## src/rtl/simon_autoplayer.sv

```systemverilog
// simon_autoplayer: records Simon playback sequences and replays them in repeat mode.
// Optional feature macro: SIMON_AUTOPLAY_FAULT_EN (adds fault_round, corrupts the last guess of that round).
module simon_autoplayer #(
   parameter int          DEPTH      = 64,
   parameter int          AW         = 6,
   parameter int          PRESS_W    = 2,
   parameter int          SETTLE     = 2,
   parameter logic [7:0]  SEED       = 8'hA5,
   parameter int          MAX_ROUNDS = 63
) (
   input  logic          clk,
   input  logic          rst,
   input  logic          start,
   input  logic [2:0]    mode_leds,
   input  logic [3:0]    pattern_leds,
`ifdef SIMON_AUTOPLAY_FAULT_EN
   input  logic [AW-1:0] fault_round,
`endif
   output logic [3:0]    pattern,
   output logic          press,
   output logic          level,
   output logic [AW-1:0] rounds,
   output logic          busy,
   output logic          lost,
   output logic          win,
   output logic          err
);
   localparam int            PHW      = $clog2(PRESS_W + SETTLE + 2);
   localparam logic [PHW-1:0] PH_ONE  = PHW'(1);
   localparam logic [PHW-1:0] PH_PW   = PHW'(PRESS_W);
   localparam logic [PHW-1:0] PH_SAMP = PHW'(PRESS_W + SETTLE + 1);
   localparam logic [AW:0]   PTR_ONE  = (AW+1)'(1);
   localparam logic [AW:0]   PTR_FULL = (AW+1)'(DEPTH);
   localparam logic [AW-1:0] RND_ONE  = AW'(1);
   localparam logic [AW-1:0] RND_MAX  = AW'(MAX_ROUNDS);

   typedef enum logic [2:0] {IDLE, CHECK, INPUT, PLAYBACK, REPEAT, HALT, ERROR} state_t;

   state_t         state_q, state_d;
   logic [PHW-1:0] ph_q, ph_d;
   logic [7:0]     lfsr_q, lfsr_d;
   logic [AW:0]    wr_q, wr_d, rd_q, rd_d, len_q, len_d;
   logic [3:0]     pattern_q, pattern_d;
   logic [AW-1:0]  rounds_q, rounds_d;
   logic           press_q, press_d, busy_q, busy_d, lost_q, lost_d, win_q, win_d, err_q, err_d;
   logic           mem_we;
   logic [3:0]     guess;
   logic [3:0]     mem [DEPTH];

`ifdef SIMON_AUTOPLAY_FAULT_EN
   assign guess = mem[rd_q[AW-1:0]] ^ {3'b000, (rounds_q == fault_round) && (rd_q + PTR_ONE == len_q)};
`else
   assign guess = mem[rd_q[AW-1:0]];
`endif

   // next-state: each press state runs set-pattern / press-high / settle / sample phases counted by ph
   always_comb begin
      state_d   = state_q;
      ph_d      = '0;
      lfsr_d    = lfsr_q;
      wr_d      = wr_q;
      rd_d      = rd_q;
      len_d     = len_q;
      pattern_d = pattern_q;
      rounds_d  = rounds_q;
      lost_d    = lost_q;
      win_d     = win_q;
      mem_we    = 1'b0;
      case (state_q)
         IDLE: state_d = start ? CHECK : IDLE;
         CHECK: begin
            wr_d    = '0;
            rd_d    = '0;
            lost_d  = mode_leds == 3'b111;
            state_d = mode_leds == 3'b001 ? INPUT :
                      mode_leds == 3'b010 ? PLAYBACK :
                      mode_leds == 3'b100 ? REPEAT :
                      mode_leds == 3'b111 ? HALT : ERROR;
         end
         INPUT: begin
            ph_d = ph_q + PH_ONE;
            if (ph_q == '0) pattern_d = lfsr_q[3:0];
            if (ph_q == PH_SAMP) begin
               ph_d    = '0;
               lfsr_d  = {1'b0, lfsr_q[7:1]} ^ (lfsr_q[0] ? 8'hB8 : 8'h00);
               wr_d    = '0;
               state_d = mode_leds == 3'b010 ? PLAYBACK : ERROR;
            end
         end
         PLAYBACK: begin
            ph_d = ph_q + PH_ONE;
            if (ph_q == '0) begin
               if (wr_q == PTR_FULL) state_d = ERROR;
               else begin
                  mem_we = 1'b1;
                  wr_d   = wr_q + PTR_ONE;
               end
            end
            if (ph_q == PH_SAMP) begin
               ph_d    = '0;
               state_d = mode_leds == 3'b010 ? PLAYBACK : mode_leds == 3'b100 ? REPEAT : ERROR;
               if (mode_leds == 3'b100) begin
                  len_d = wr_q;
                  rd_d  = '0;
               end
            end
         end
         REPEAT: begin
            ph_d = ph_q + PH_ONE;
            if (ph_q == '0) begin
               pattern_d = guess;
               rd_d      = rd_q + PTR_ONE;
            end
            if (ph_q == PH_SAMP) begin
               ph_d = '0;
               if (mode_leds == 3'b100 && rd_q < len_q) state_d = REPEAT;
               else if (mode_leds == 3'b001 && rd_q == len_q) begin
                  rounds_d = rounds_q == RND_MAX ? rounds_q : rounds_q + RND_ONE;
                  win_d    = rounds_d == RND_MAX;
                  state_d  = win_d ? HALT : INPUT;
               end else if (mode_leds == 3'b111) begin
                  lost_d  = 1'b1;
                  state_d = HALT;
               end else state_d = ERROR;
            end
         end
         default: state_d = state_q;
      endcase
      press_d = (state_q inside {INPUT, PLAYBACK, REPEAT}) && ph_q != '0 && ph_q <= PH_PW;
      err_d   = state_d == ERROR;
      busy_d  = !(state_d inside {IDLE, HALT});
   end

   // state and registered outputs; reset drops press at once
   always_ff @(posedge clk or negedge rst) begin
      if (!rst) begin
         state_q   <= IDLE;
         ph_q      <= '0;
         lfsr_q    <= SEED;
         wr_q      <= '0;
         rd_q      <= '0;
         len_q     <= '0;
         pattern_q <= '0;
         rounds_q  <= '0;
         press_q   <= 1'b0;
         busy_q    <= 1'b0;
         lost_q    <= 1'b0;
         win_q     <= 1'b0;
         err_q     <= 1'b0;
      end else begin
         state_q   <= state_d;
         ph_q      <= ph_d;
         lfsr_q    <= lfsr_d;
         wr_q      <= wr_d;
         rd_q      <= rd_d;
         len_q     <= len_d;
         pattern_q <= pattern_d;
         rounds_q  <= rounds_d;
         press_q   <= press_d;
         busy_q    <= busy_d;
         lost_q    <= lost_d;
         win_q     <= win_d;
         err_q     <= err_d;
      end
   end

   // sequence memory captures the displayed playback pattern
   always_ff @(posedge clk) begin
      if (mem_we) mem[wr_q[AW-1:0]] <= pattern_leds;
   end

   assign pattern = pattern_q;
   assign press   = press_q;
   assign level   = 1'b1;
   assign rounds  = rounds_q;
   assign busy    = busy_q;
   assign lost    = lost_q;
   assign win     = win_q;
   assign err     = err_q;
endmodule

```

## config.mk

```make
export PLATFORM = ihp-sg13g2
export DESIGN_NAME = simon_autoplayer
export DESIGN_NICKNAME = d
export VERILOG_FILES = /design/src/rtl/simon_autoplayer.sv
export SDC_FILE = /design/constraint.sdc
export NUM_CORES = 1
export LEC_CHECK = 0
export ABC_AREA = 1
export BUFFER_PORTS_ARGS = -buffer_cell sg13g2_buf_1
export CELL_PAD_IN_SITES_DETAIL_PLACEMENT = 0
export CELL_PAD_IN_SITES_GLOBAL_PLACEMENT = 1
export CORE_MARGIN = 25
export CORE_UTILIZATION = 35
export DETAILED_ROUTE_END_ITERATION = 8
export GPL_TIMING_DRIVEN = 1
export PLACE_DENSITY_LB_ADDON = 0.1
export SYNTH_ARGS = -nofsm -noshare
export SYNTH_HDL_FRONTEND = slang
export SYNTH_SLANG_ARGS = --single-unit
export TNS_END_PERCENT = 10
```

## constraint.sdc

```tcl
create_clock -name clk -period 1.29 [get_ports clk]
set_input_delay 0.129 -clock clk [delete_from_list [all_inputs] [get_ports clk]]
set_output_delay 0.129 -clock clk [all_outputs]
set_load 0.01 [all_outputs]
```

==> flow_summary.yaml, run 1 <==
clocking:
  cts.reportedPaths.clkPinSlew_ns: 0.03
  cts_root_buf: "buf_16"
  numCtsBuffers: 48
  max-clock-path-buffers: 3
  htree_levels: 3
  clk_latency_ns: 0.27
  cts_tree: "built"
  clock_sinks: 306
  postCtsHoldBufs: 0
sta:
  tightest_slew_ns: 0.412
  period_minus_slack_ns: 1.44
  setup_ws_ns: -0.154
  hold_violations: 0
  hold_ws_ns: 0.177
  fin_crit_sh: 1.12
  fmax_mhz: 692
  relSlewSlack: 0.836
  finalSetupViolCount: 261
  rsz0062_at_grt: "true"
  drv_slew: 0
  skew_ns: 0.00718
  fanout_violations: 0
  fin_setup_tns_ns: -17.84
floorplanning:
  die_w_um: 330
  initial_core_util: 0.356
  tapCellCount: 0
  rows: 73
  io_pins: 26
  core_area_sq_mm: 0.0770
  die_area_sq_mm: 0.109
  die_h_um: 330
placed_design:
  dp_slack_ns: -0.385
  port_buffers: 24
  placed_cells: 2234
  post-dp-hpwl_um: 49900
  place.gp.congestion: 0.486
yosys:
  synth_top_area_cell: "dfrbpq_1"
  yosys_warnings: 1
  ys_types: 29
  synth_most_common_cell: "nand2_1"
  ys_seq_area_frac: 0.547
  synth.area.top_cells: "dfrbpq_1 55%, o21ai_1 11%, nand2_1 11%"
  synth_common_cells: "397 x nand2_1, 346 x o21ai_1, 306 x dfrbpq_1, 111 x nand3_1, 102 x a21oi_1"
  synthFlopType: "dfrbpq_1"
  syn_area_sq_mm: 0.0274
  yosysTopAreaCellShare: 0.547
  syn_avg_cell_area_sq_um: 15.6
  synthCells: 1759
  synth_seq_cells: 306
critical_path:
  worst-r2r-setup-slack_ns: -0.15
  arrival_ns: 1.60
  startpoint_type: "flop"
  timing.rr.start: "rd_q[0]$_DFFE_PN0P_"
  required_ns: 1.44
  reg2reg_depth: 12
  worstSetupPathType: "reg2reg"
  critPathCaptureType: "flop"
  reg2reg_to: "pattern[0]$_DFFE_PN0P_"
  path_max_fanout: 8
finish:
  drive_gt1_frac: 0.173
  diodes: 0
  fin_cells: 2312
  fin_nets: 2322
  area_growth_pct: 27.9
detailed_routing:
  routed_wl_um: 66200
  via_per_inst: 5.68
  detail-route-antenna-nets: 0
  post-route-drc-count: 0
  num_vias: 13100
  dr.pass1.iters: 4
  drtIter0Drc: 525
  wire_per_inst_um: 28.6
pwr:
  irDropWorstVdd_v: 0.0382
  report.power.total_uw: 29500
  power_density_mw_per_mm2: 843
  static-leakage-power_uw: 2.86
global_route:
  overflow: 0
  grt_pass1_vias: 13500
  grt_pass1_wl_um: 98700
  antenna_found_initial: 0
  grt_max_degree: 9
  grtUsageTotal: 0.0800
min_path:
  min_from: "pattern_leds[2]"
  hold_end: "mem[12][2]$_DFFE_PP_"
  min-delay-path-class: "in2reg"
  whs_path_depth: 3
run_status:
  violations: "negative setup slack"
  status: "complete, but fails checks"
flow_run:
  max_cap_violations: 0
[registers in the layout (all words and copies together) (netlist names)]
register and flops:
mem 256, lfsr_q 8, len_q 7, rd_q 7, wr_q 7, rounds 6, pattern 4, ph_q 3
state_q 3, busy 1, err 1, lost 1, press 1, win 1
[worst max-delay path, stage by stage, from the launching register on]
cell      delay (ns)
dfrbpq_2        0.23
buf_2           0.10
nor2_2          0.06
buf_8           0.09
buf_16          0.08
nand3_1         0.04
nand2_2         0.07
nor3_2          0.17
nand2b_1        0.14
nand2_2         0.06
nand3_1         0.08
nand3_1         0.12
a21oi_1         0.08
[how the worst max path moves through the flow]
| stage | startpoint | end | slack (ns) | depth (start not counted) |
|---|---|---|---|---|
| finish | rd_q[0]$_DFFE_PN0P_ | pattern[0]$_DFFE_PN0P_ | -0.15 | 12 |
| global route | rd_q[0]$_DFFE_PN0P_ | pattern[2]$_DFFE_PN0P_ | -0.27 | 14 |
| CTS | rd_q[2]$_DFFE_PN0P_ | pattern[0]$_DFFE_PN0P_ | -0.16 | 13 |
| detailed placement | rd_q[1]$_DFFE_PN0P_ | pattern[2]$_DFFE_PN0P_ | -0.38 | 12 |
| global placement | rd_q[1]$_DFFE_PN0P_ | pattern[2]$_DFFE_PN0P_ | -0.36 | 12 |
| floorplan | state_q[0]$_DFF_PN0_ | mem[1][0]$_DFFE_PP_ | -0.02 | 10 |
[cell type report]
type	count	area, sq um
Timing Repair Buffer	346	4080
Fill cell	4668	41900
Sequential cell	306	15000
Clock buffer	50	2270
Tie cell	257	1870
Inverter	100	621
Multi-Input combinational cell	1253	11200
[metrics by stage]
| stage | utilization | instance area [sq um] |
|---|---|---|
| final | 0.455 | 35000 |
| after global routing | 0.455 | 35000 |
| after CTS | 0.448 | 34500 |
| after detailed placement | 0.411 | 31600 |
| after global placement | 0.411 | 31600 |
| after floorplan | - | 29200 |
[cells in the final DEF, fill, tap and decap left out, types with 64 or more instances in the layout]
master / n
buf_8: 64
tiehi: 257
nand2_2: 115
inv_1: 84
buf_1: 190
a21oi_1: 81
o21ai_1: 346
dfrbpq_1: 294
nand2_1: 354
nand3_1: 111
[power breakdown]
part	internal (uW)	switching, uW
Combinational	3500	4560
Clock	5640	2980
Sequential	12500	311
[layer usage]
layer | wire length, um | GRT usage
Metal5 | 0 | 0
Metal4 | 926 | 0.000630
Metal3 | 31500 | 0.138
Metal2 | 33800 | 0.186
[cell families after synthesis]
group / count (synthesis) / share of synthesized area
other cells: 1 / 0.000265
xor+xnor: 8 / 0.00424
compound gates: 472 / 0.158
buf+inv: 199 / 0.0571
flops: 306 / 0.547
simple gates: 773 / 0.233
[what timing repair did]
action	4_1_cts	5_1_grt
pin swaps	35	41
setup buffers	17	13
gates resized for setup	83	81
setup endpoints to repair	273	282
endpoints found under the hold margin	0	0
Power figures use the tool's default switching activity.
==> run 2, diff against run 1 <==
--- a/config.mk
+++ b/config.mk
@@ -14,6 +14,7 @@
 export DETAILED_ROUTE_END_ITERATION = 8
 export GPL_TIMING_DRIVEN = 1
 export PLACE_DENSITY_LB_ADDON = 0.1
+export SETUP_SLACK_MARGIN = 0.4
 export SYNTH_ARGS = -nofsm -noshare
 export SYNTH_HDL_FRONTEND = slang
 export SYNTH_SLANG_ARGS = --single-unit
==> flow_summary.yaml, run 2 (synthesized netlist as in run 1, its figures left out) <==
run_status:
  status: "complete, but fails checks"
  violations: "negative setup slack"
detailed_routing:
  wire_per_inst_um: 28.5
  post-route-drc-count: 0
  dr.pass1.iters: 4
  routed_wl_um: 66400
  detail-route-antenna-nets: 0
  dr_wl_metal4_um: 1330
  num_vias: 13200
  via_per_inst: 5.68
  dr_wl_metal3_um: 31500
  drtIter0Drc: 595
  wl_metal2_um: 33600
finish:
  diodes: 0
  fin_nets: 2340
  final_util: 0.458
  area_growth_pct: 28.6
  layout_commonest_cell: "nand2_1"
  largest_reg_flops: 256
  final_cell_mix: "353 x nand2_1, 346 x o21ai_1, 290 x dfrbpq_1"
  drive_gt1_frac: 0.180
pwr:
  report.power.total_uw: 29500
  irDropWorstVdd_v: 0.0378
  static-leakage-power_uw: 2.85
  power_density_mw_per_mm2: 838
clocking:
  clock_sinks: 306
  numCtsBuffers: 48
  cts_root_buf: "buf_16"
  cts.reportedPaths.clkPinSlew_ns: 0.03
  htree_levels: 3
  clk_latency_ns: 0.27
  max-clock-path-buffers: 3
  cts_tree: "built"
sta:
  fmax_mhz: 700
  hold_violations: 0
  setup_ws_ns: -0.139
  finalSetupViolCount: 264
  period_minus_slack_ns: 1.43
  relSlewSlack: 0.847
  fanout_violations: 0
  fin_crit_sh: 1.11
  drv_slew: 0
  tightest_slew_ns: 0.383
  rsz0062_at_grt: "true"
  skew_ns: 0.00681
floorplanning:
  die_area_sq_mm: 0.109
  core_area_sq_mm: 0.0770
  die_w_um: 330
  initial_core_util: 0.356
  die_h_um: 330
  io_pins: 26
  tapCellCount: 0
  rows: 73
min_path:
  min-delay-path-class: "in2reg"
  whs_path_depth: 3
global_route:
  grt_max_degree: 9
  grt_pass1_vias: 13500
  overflow: 0
  grtUsageTotal: 0.0800
  antenna_found_initial: 0
  grt_pass1_wl_um: 98600
critical_path:
  required_ns: 1.44
  worstSetupPathType: "reg2reg"
  reg2reg_depth: 14
  arrival_ns: 1.58
  path_max_fanout: 8
  critPathCaptureType: "flop"
  startpoint_type: "flop"
flow_run:
  max_cap_violations: 0
placed_design:
  place.gp.congestion: 0.486
  port_buffers: 24
  post-dp-hpwl_um: 49900
[run 2: changes by cell type in the layout (fill, tap and decap cells not counted), sizes merged]
cell	change
buf	+18
[run 2: layout make-up]
type / instances / area, sq um
inverters: 100 / 630
flip-flops and latches: 306 / 15000
fillers: 4660 / 41700
tie cells: 257 / 1870
multi-input cells: 1253 / 11200
repair buffers: 364 / 4270
clock buffers: 50 / 2270
[run 2: power breakdown]
group	switching, uW	internal, uW	total, uW
clock network	2960	5640	8600
registers	307	12500	12900
logic	4550	3510	8070
[run 2: worst paths after layout]
kind,startpoint,end,slack [ns]
worst max-delay path,rd_q[2]$_DFFE_PN0P_,pattern[0]$_DFFE_PN0P_,-0.14
worst min-delay path,pattern_leds[2],mem[12][2]$_DFFE_PP_,0.18
worst max register to register,rd_q[2]$_DFFE_PN0P_,pattern[0]$_DFFE_PN0P_,-0.14
worst min register to register,lfsr_q[7]$_DFFE_PN1P_,lfsr_q[6]$_DFFE_PN0P_,0.28
max in group asynchronous,rst,pattern[3]$_DFFE_PN0P_,0.76
min in group asynchronous,rst,busy$_DFF_PN0_,0.21
[run 2: through the flow]
step / worst slack [ns] / hold slack [ns] / instance area [sq um] / std cells / setup TNS [ns]
after floorplan: -0.0201 / 0.226 / 29200 / 2015 / -1.28
after global placement: -0.357 / 0.267 / 31600 / 2233 / -24.02
after detailed placement: -0.385 / 0.275 / 31600 / 2234 / -37.69
after CTS: -0.160 / 0.153 / 34600 / 2303 / -22.05
after global routing: -0.266 / 0.171 / 35200 / 2330 / -42.94
final: -0.139 / 0.177 / 35200 / 2330 / -13.38
[run 2: worst max-delay path, stage by stage, from the launching register on]
cell and delay [ns]:
dfrbpq_2 0.25, inv_4 0.07, buf_16 0.10, buf_16 0.08, buf_8 0.07, nand2b_1 0.04
nand3_1 0.08, o21ai_1 0.07, nor3_1 0.07, buf_2 0.09, nor2_2 0.07, nand2_2 0.07
nand3_1 0.05, nand3_1 0.11, a21oi_1 0.08
[run 2: per-layer routing]
layer,track usage,share of wire,up-vias
Metal1,-,-,6978
Metal2,0.186,0.51,6094
Metal3,0.137,0.47,153
Metal4,0.000630,0.020,0
Metal5,0,0,-
[run 2: timing repair]
item / CTS / global route
setup buffers: 19 / 27
pin swaps: 39 / 47
hold buffers: 0 / 0
setup endpoints to repair: 306 / 309
resized for setup: 106 / 74
==> run 3, diff against run 2 <==
--- a/config.mk
+++ b/config.mk
@@ -7,8 +7,8 @@
 export LEC_CHECK = 0
 export ABC_AREA = 1
 export BUFFER_PORTS_ARGS = -buffer_cell sg13g2_buf_1
-export CELL_PAD_IN_SITES_DETAIL_PLACEMENT = 0
-export CELL_PAD_IN_SITES_GLOBAL_PLACEMENT = 1
+export CELL_PAD_IN_SITES_DETAIL_PLACEMENT = 1
+export CELL_PAD_IN_SITES_GLOBAL_PLACEMENT = 2
 export CORE_MARGIN = 25
 export CORE_UTILIZATION = 35
 export DETAILED_ROUTE_END_ITERATION = 8
==> flow_summary.yaml, run 3 (synthesized netlist as in run 1, its figures left out) <==
critical_path:
  path_cells: "buf_8 > buf_4 > buf_8 > buf_2 > nor2_1 > o21ai_1 > nand2_2 > buf_4 > a21oi_1 > nand2_1 > nand3_1 > nand2_1 > a21oi_1"
  arrival_ns: 1.68
  startpoint_type: "flop"
  critPathCaptureType: "flop"
  path_max_fanout: 8
  worstSetupPathType: "reg2reg"
  slowest_delay_ns: 0.22
  required_ns: 1.44
  crit_slowest_cell: "o21ai_1"
placed_design:
  placed_cells: 2246
  post-dp-hpwl_um: 53700
  place.gp.congestion: 0.483
  port_buffers: 24
  dp_slack_ns: -0.575
  place_area_sq_mm: 0.0318
global_route:
  antenna_found_initial: 0
  grt_pass1_vias: 14300
  grtUsageTotal: 0.0854
  grt_max_degree: 9
  grt_pass1_wl_um: 105000
  overflow: 0
finish:
  regArea_sq_mm: 0.0150
  stdcell_area_sq_mm: 0.0357
  area_growth_pct: 30.2
  drive_gt1_frac: 0.187
  final_util: 0.463
  diodes: 0
  multi_input_comb_area_sq_mm: 0.0112
  final_cell_mix: "356 x nand2_1, 346 x o21ai_1, 296 x dfrbpq_1"
  fill_cells: 5284
  layout_commonest_cell: "nand2_1"
  fin_nets: 2350
  largest_reg_flops: 256
  fin_cells: 2340
floorplanning:
  die_area_sq_mm: 0.109
  die_w_um: 330
  io_pins: 26
  initial_core_util: 0.356
  rows: 73
  core_area_sq_mm: 0.0770
  die_h_um: 330
  tapCellCount: 0
run_status:
  status: "complete, but fails checks"
  violations: "negative setup slack"
detailed_routing:
  wire_per_inst_um: 30.3
  num_vias: 13400
  routed_wl_um: 70800
  post-route-drc-count: 0
  drtIter0Drc: 542
  dr.pass1.iters: 4
  detail-route-antenna-nets: 0
  via_per_inst: 5.74
min_path:
  min-delay-path-class: "in2reg"
sta:
  fin_setup_tns_ns: -24.42
  tightest_slew_ns: 0.328
  hold_violations: 0
  drv_slew: 0
  fin_crit_sh: 1.19
  skew_ns: 0.00658
  finalSetupViolCount: 273
  period_minus_slack_ns: 1.53
  setup_ws_ns: -0.245
  fanout_violations: 0
  relSlewSlack: 0.869
  rsz0062_at_grt: "true"
  fmax_mhz: 652
pwr:
  static-leakage-power_uw: 2.64
  power_density_mw_per_mm2: 846
  irDropWorstVdd_v: 0.0265
clocking:
  cts_tree: "built"
  clock_sinks: 306
  postCtsHoldBufs: 0
  htree_levels: 3
  cts.reportedPaths.clkPinSlew_ns: 0.03
  numCtsBuffers: 48
  max-clock-path-buffers: 3
  clk_latency_ns: 0.28
  cts_root_buf: "buf_16"
flow_run:
  max_cap_violations: 0
## run 3: cell types whose count changed in the layout (fill, tap and decap cells not counted), moves of 3 or more
cell and change:
nor3_1 -3, buf_1 -3, buf_8 +6, dfrbpq_2 -6, nand2_2 -3, a21oi_2 +6, dfrbpq_1 +6, nor3_2 +3
nor2_2 +5, buf_16 +5, nand2_1 +3, a21oi_1 -6, nor2_1 -5
## run 3: final timing paths
path,cells past startpoint,from,end,slack (ns)
max,13,rd_q[2]$_DFFE_PN0P_,pattern[1]$_DFFE_PN0P_,-0.24
max in group asynchronous,2,rst,pattern[1]$_DFFE_PN0P_,0.72
max reg2reg,13,rd_q[2]$_DFFE_PN0P_,pattern[1]$_DFFE_PN0P_,-0.24
min in group asynchronous,1,rst,len_q[0]$_DFFE_PN0P_,0.22
min,3,pattern_leds[3],mem[24][3]$_DFFE_PP_,0.12
min reg2reg,1,lfsr_q[7]$_DFFE_PN1P_,lfsr_q[6]$_DFFE_PN0P_,0.28
## run 3: area by class of cell
class,instances,share of cell area
Clock buffer,50,0.0636
Tie cell,257,0.0523
Multi-Input combinational cell,1253,0.315
Sequential cell,306,0.421
Timing Repair Buffer,374,0.130
Inverter,100,0.0178
## run 3: stage by stage
step | hold slack [ns] | total power (uW)
after floorplan | 0.226 | 16300
after global placement | 0.259 | 20200
after detailed placement | 0.260 | 20300
after CTS | 0.0814 | 29700
after global routing | 0.101 | 31500
final | 0.119 | 30200
## run 3: critical path: cells and delay by family, from the launching register on
family / cells / cell delay, ns
simple gates: 5 / 0.39
flops: 1 / 0.20
compound gates: 3 / 0.36
buf+inv: 5 / 0.45
## run 3: per-layer routing
layer	global-route usage	wire length (um)	up-vias
Metal1	-	-	7011
Metal2	0.207	38100	6336
Metal3	0.140	32100	83
Metal4	0.000867	619	0
Metal5	0	0	-
## run 3: power breakdown
part           switching, uW  internal [uW]  total (uW)
Clock                   2980           5640        8620
Sequential               285          12500       12800
Combinational           4870           3840        8710
Total                   8140          22000       30200
## run 3: repair_timing
action	4_1_cts	5_1_grt
gates cloned	0	0
endpoints found under the setup margin	306	310
pin swaps	48	68
resized for setup	135	83
setup buffers	25	19
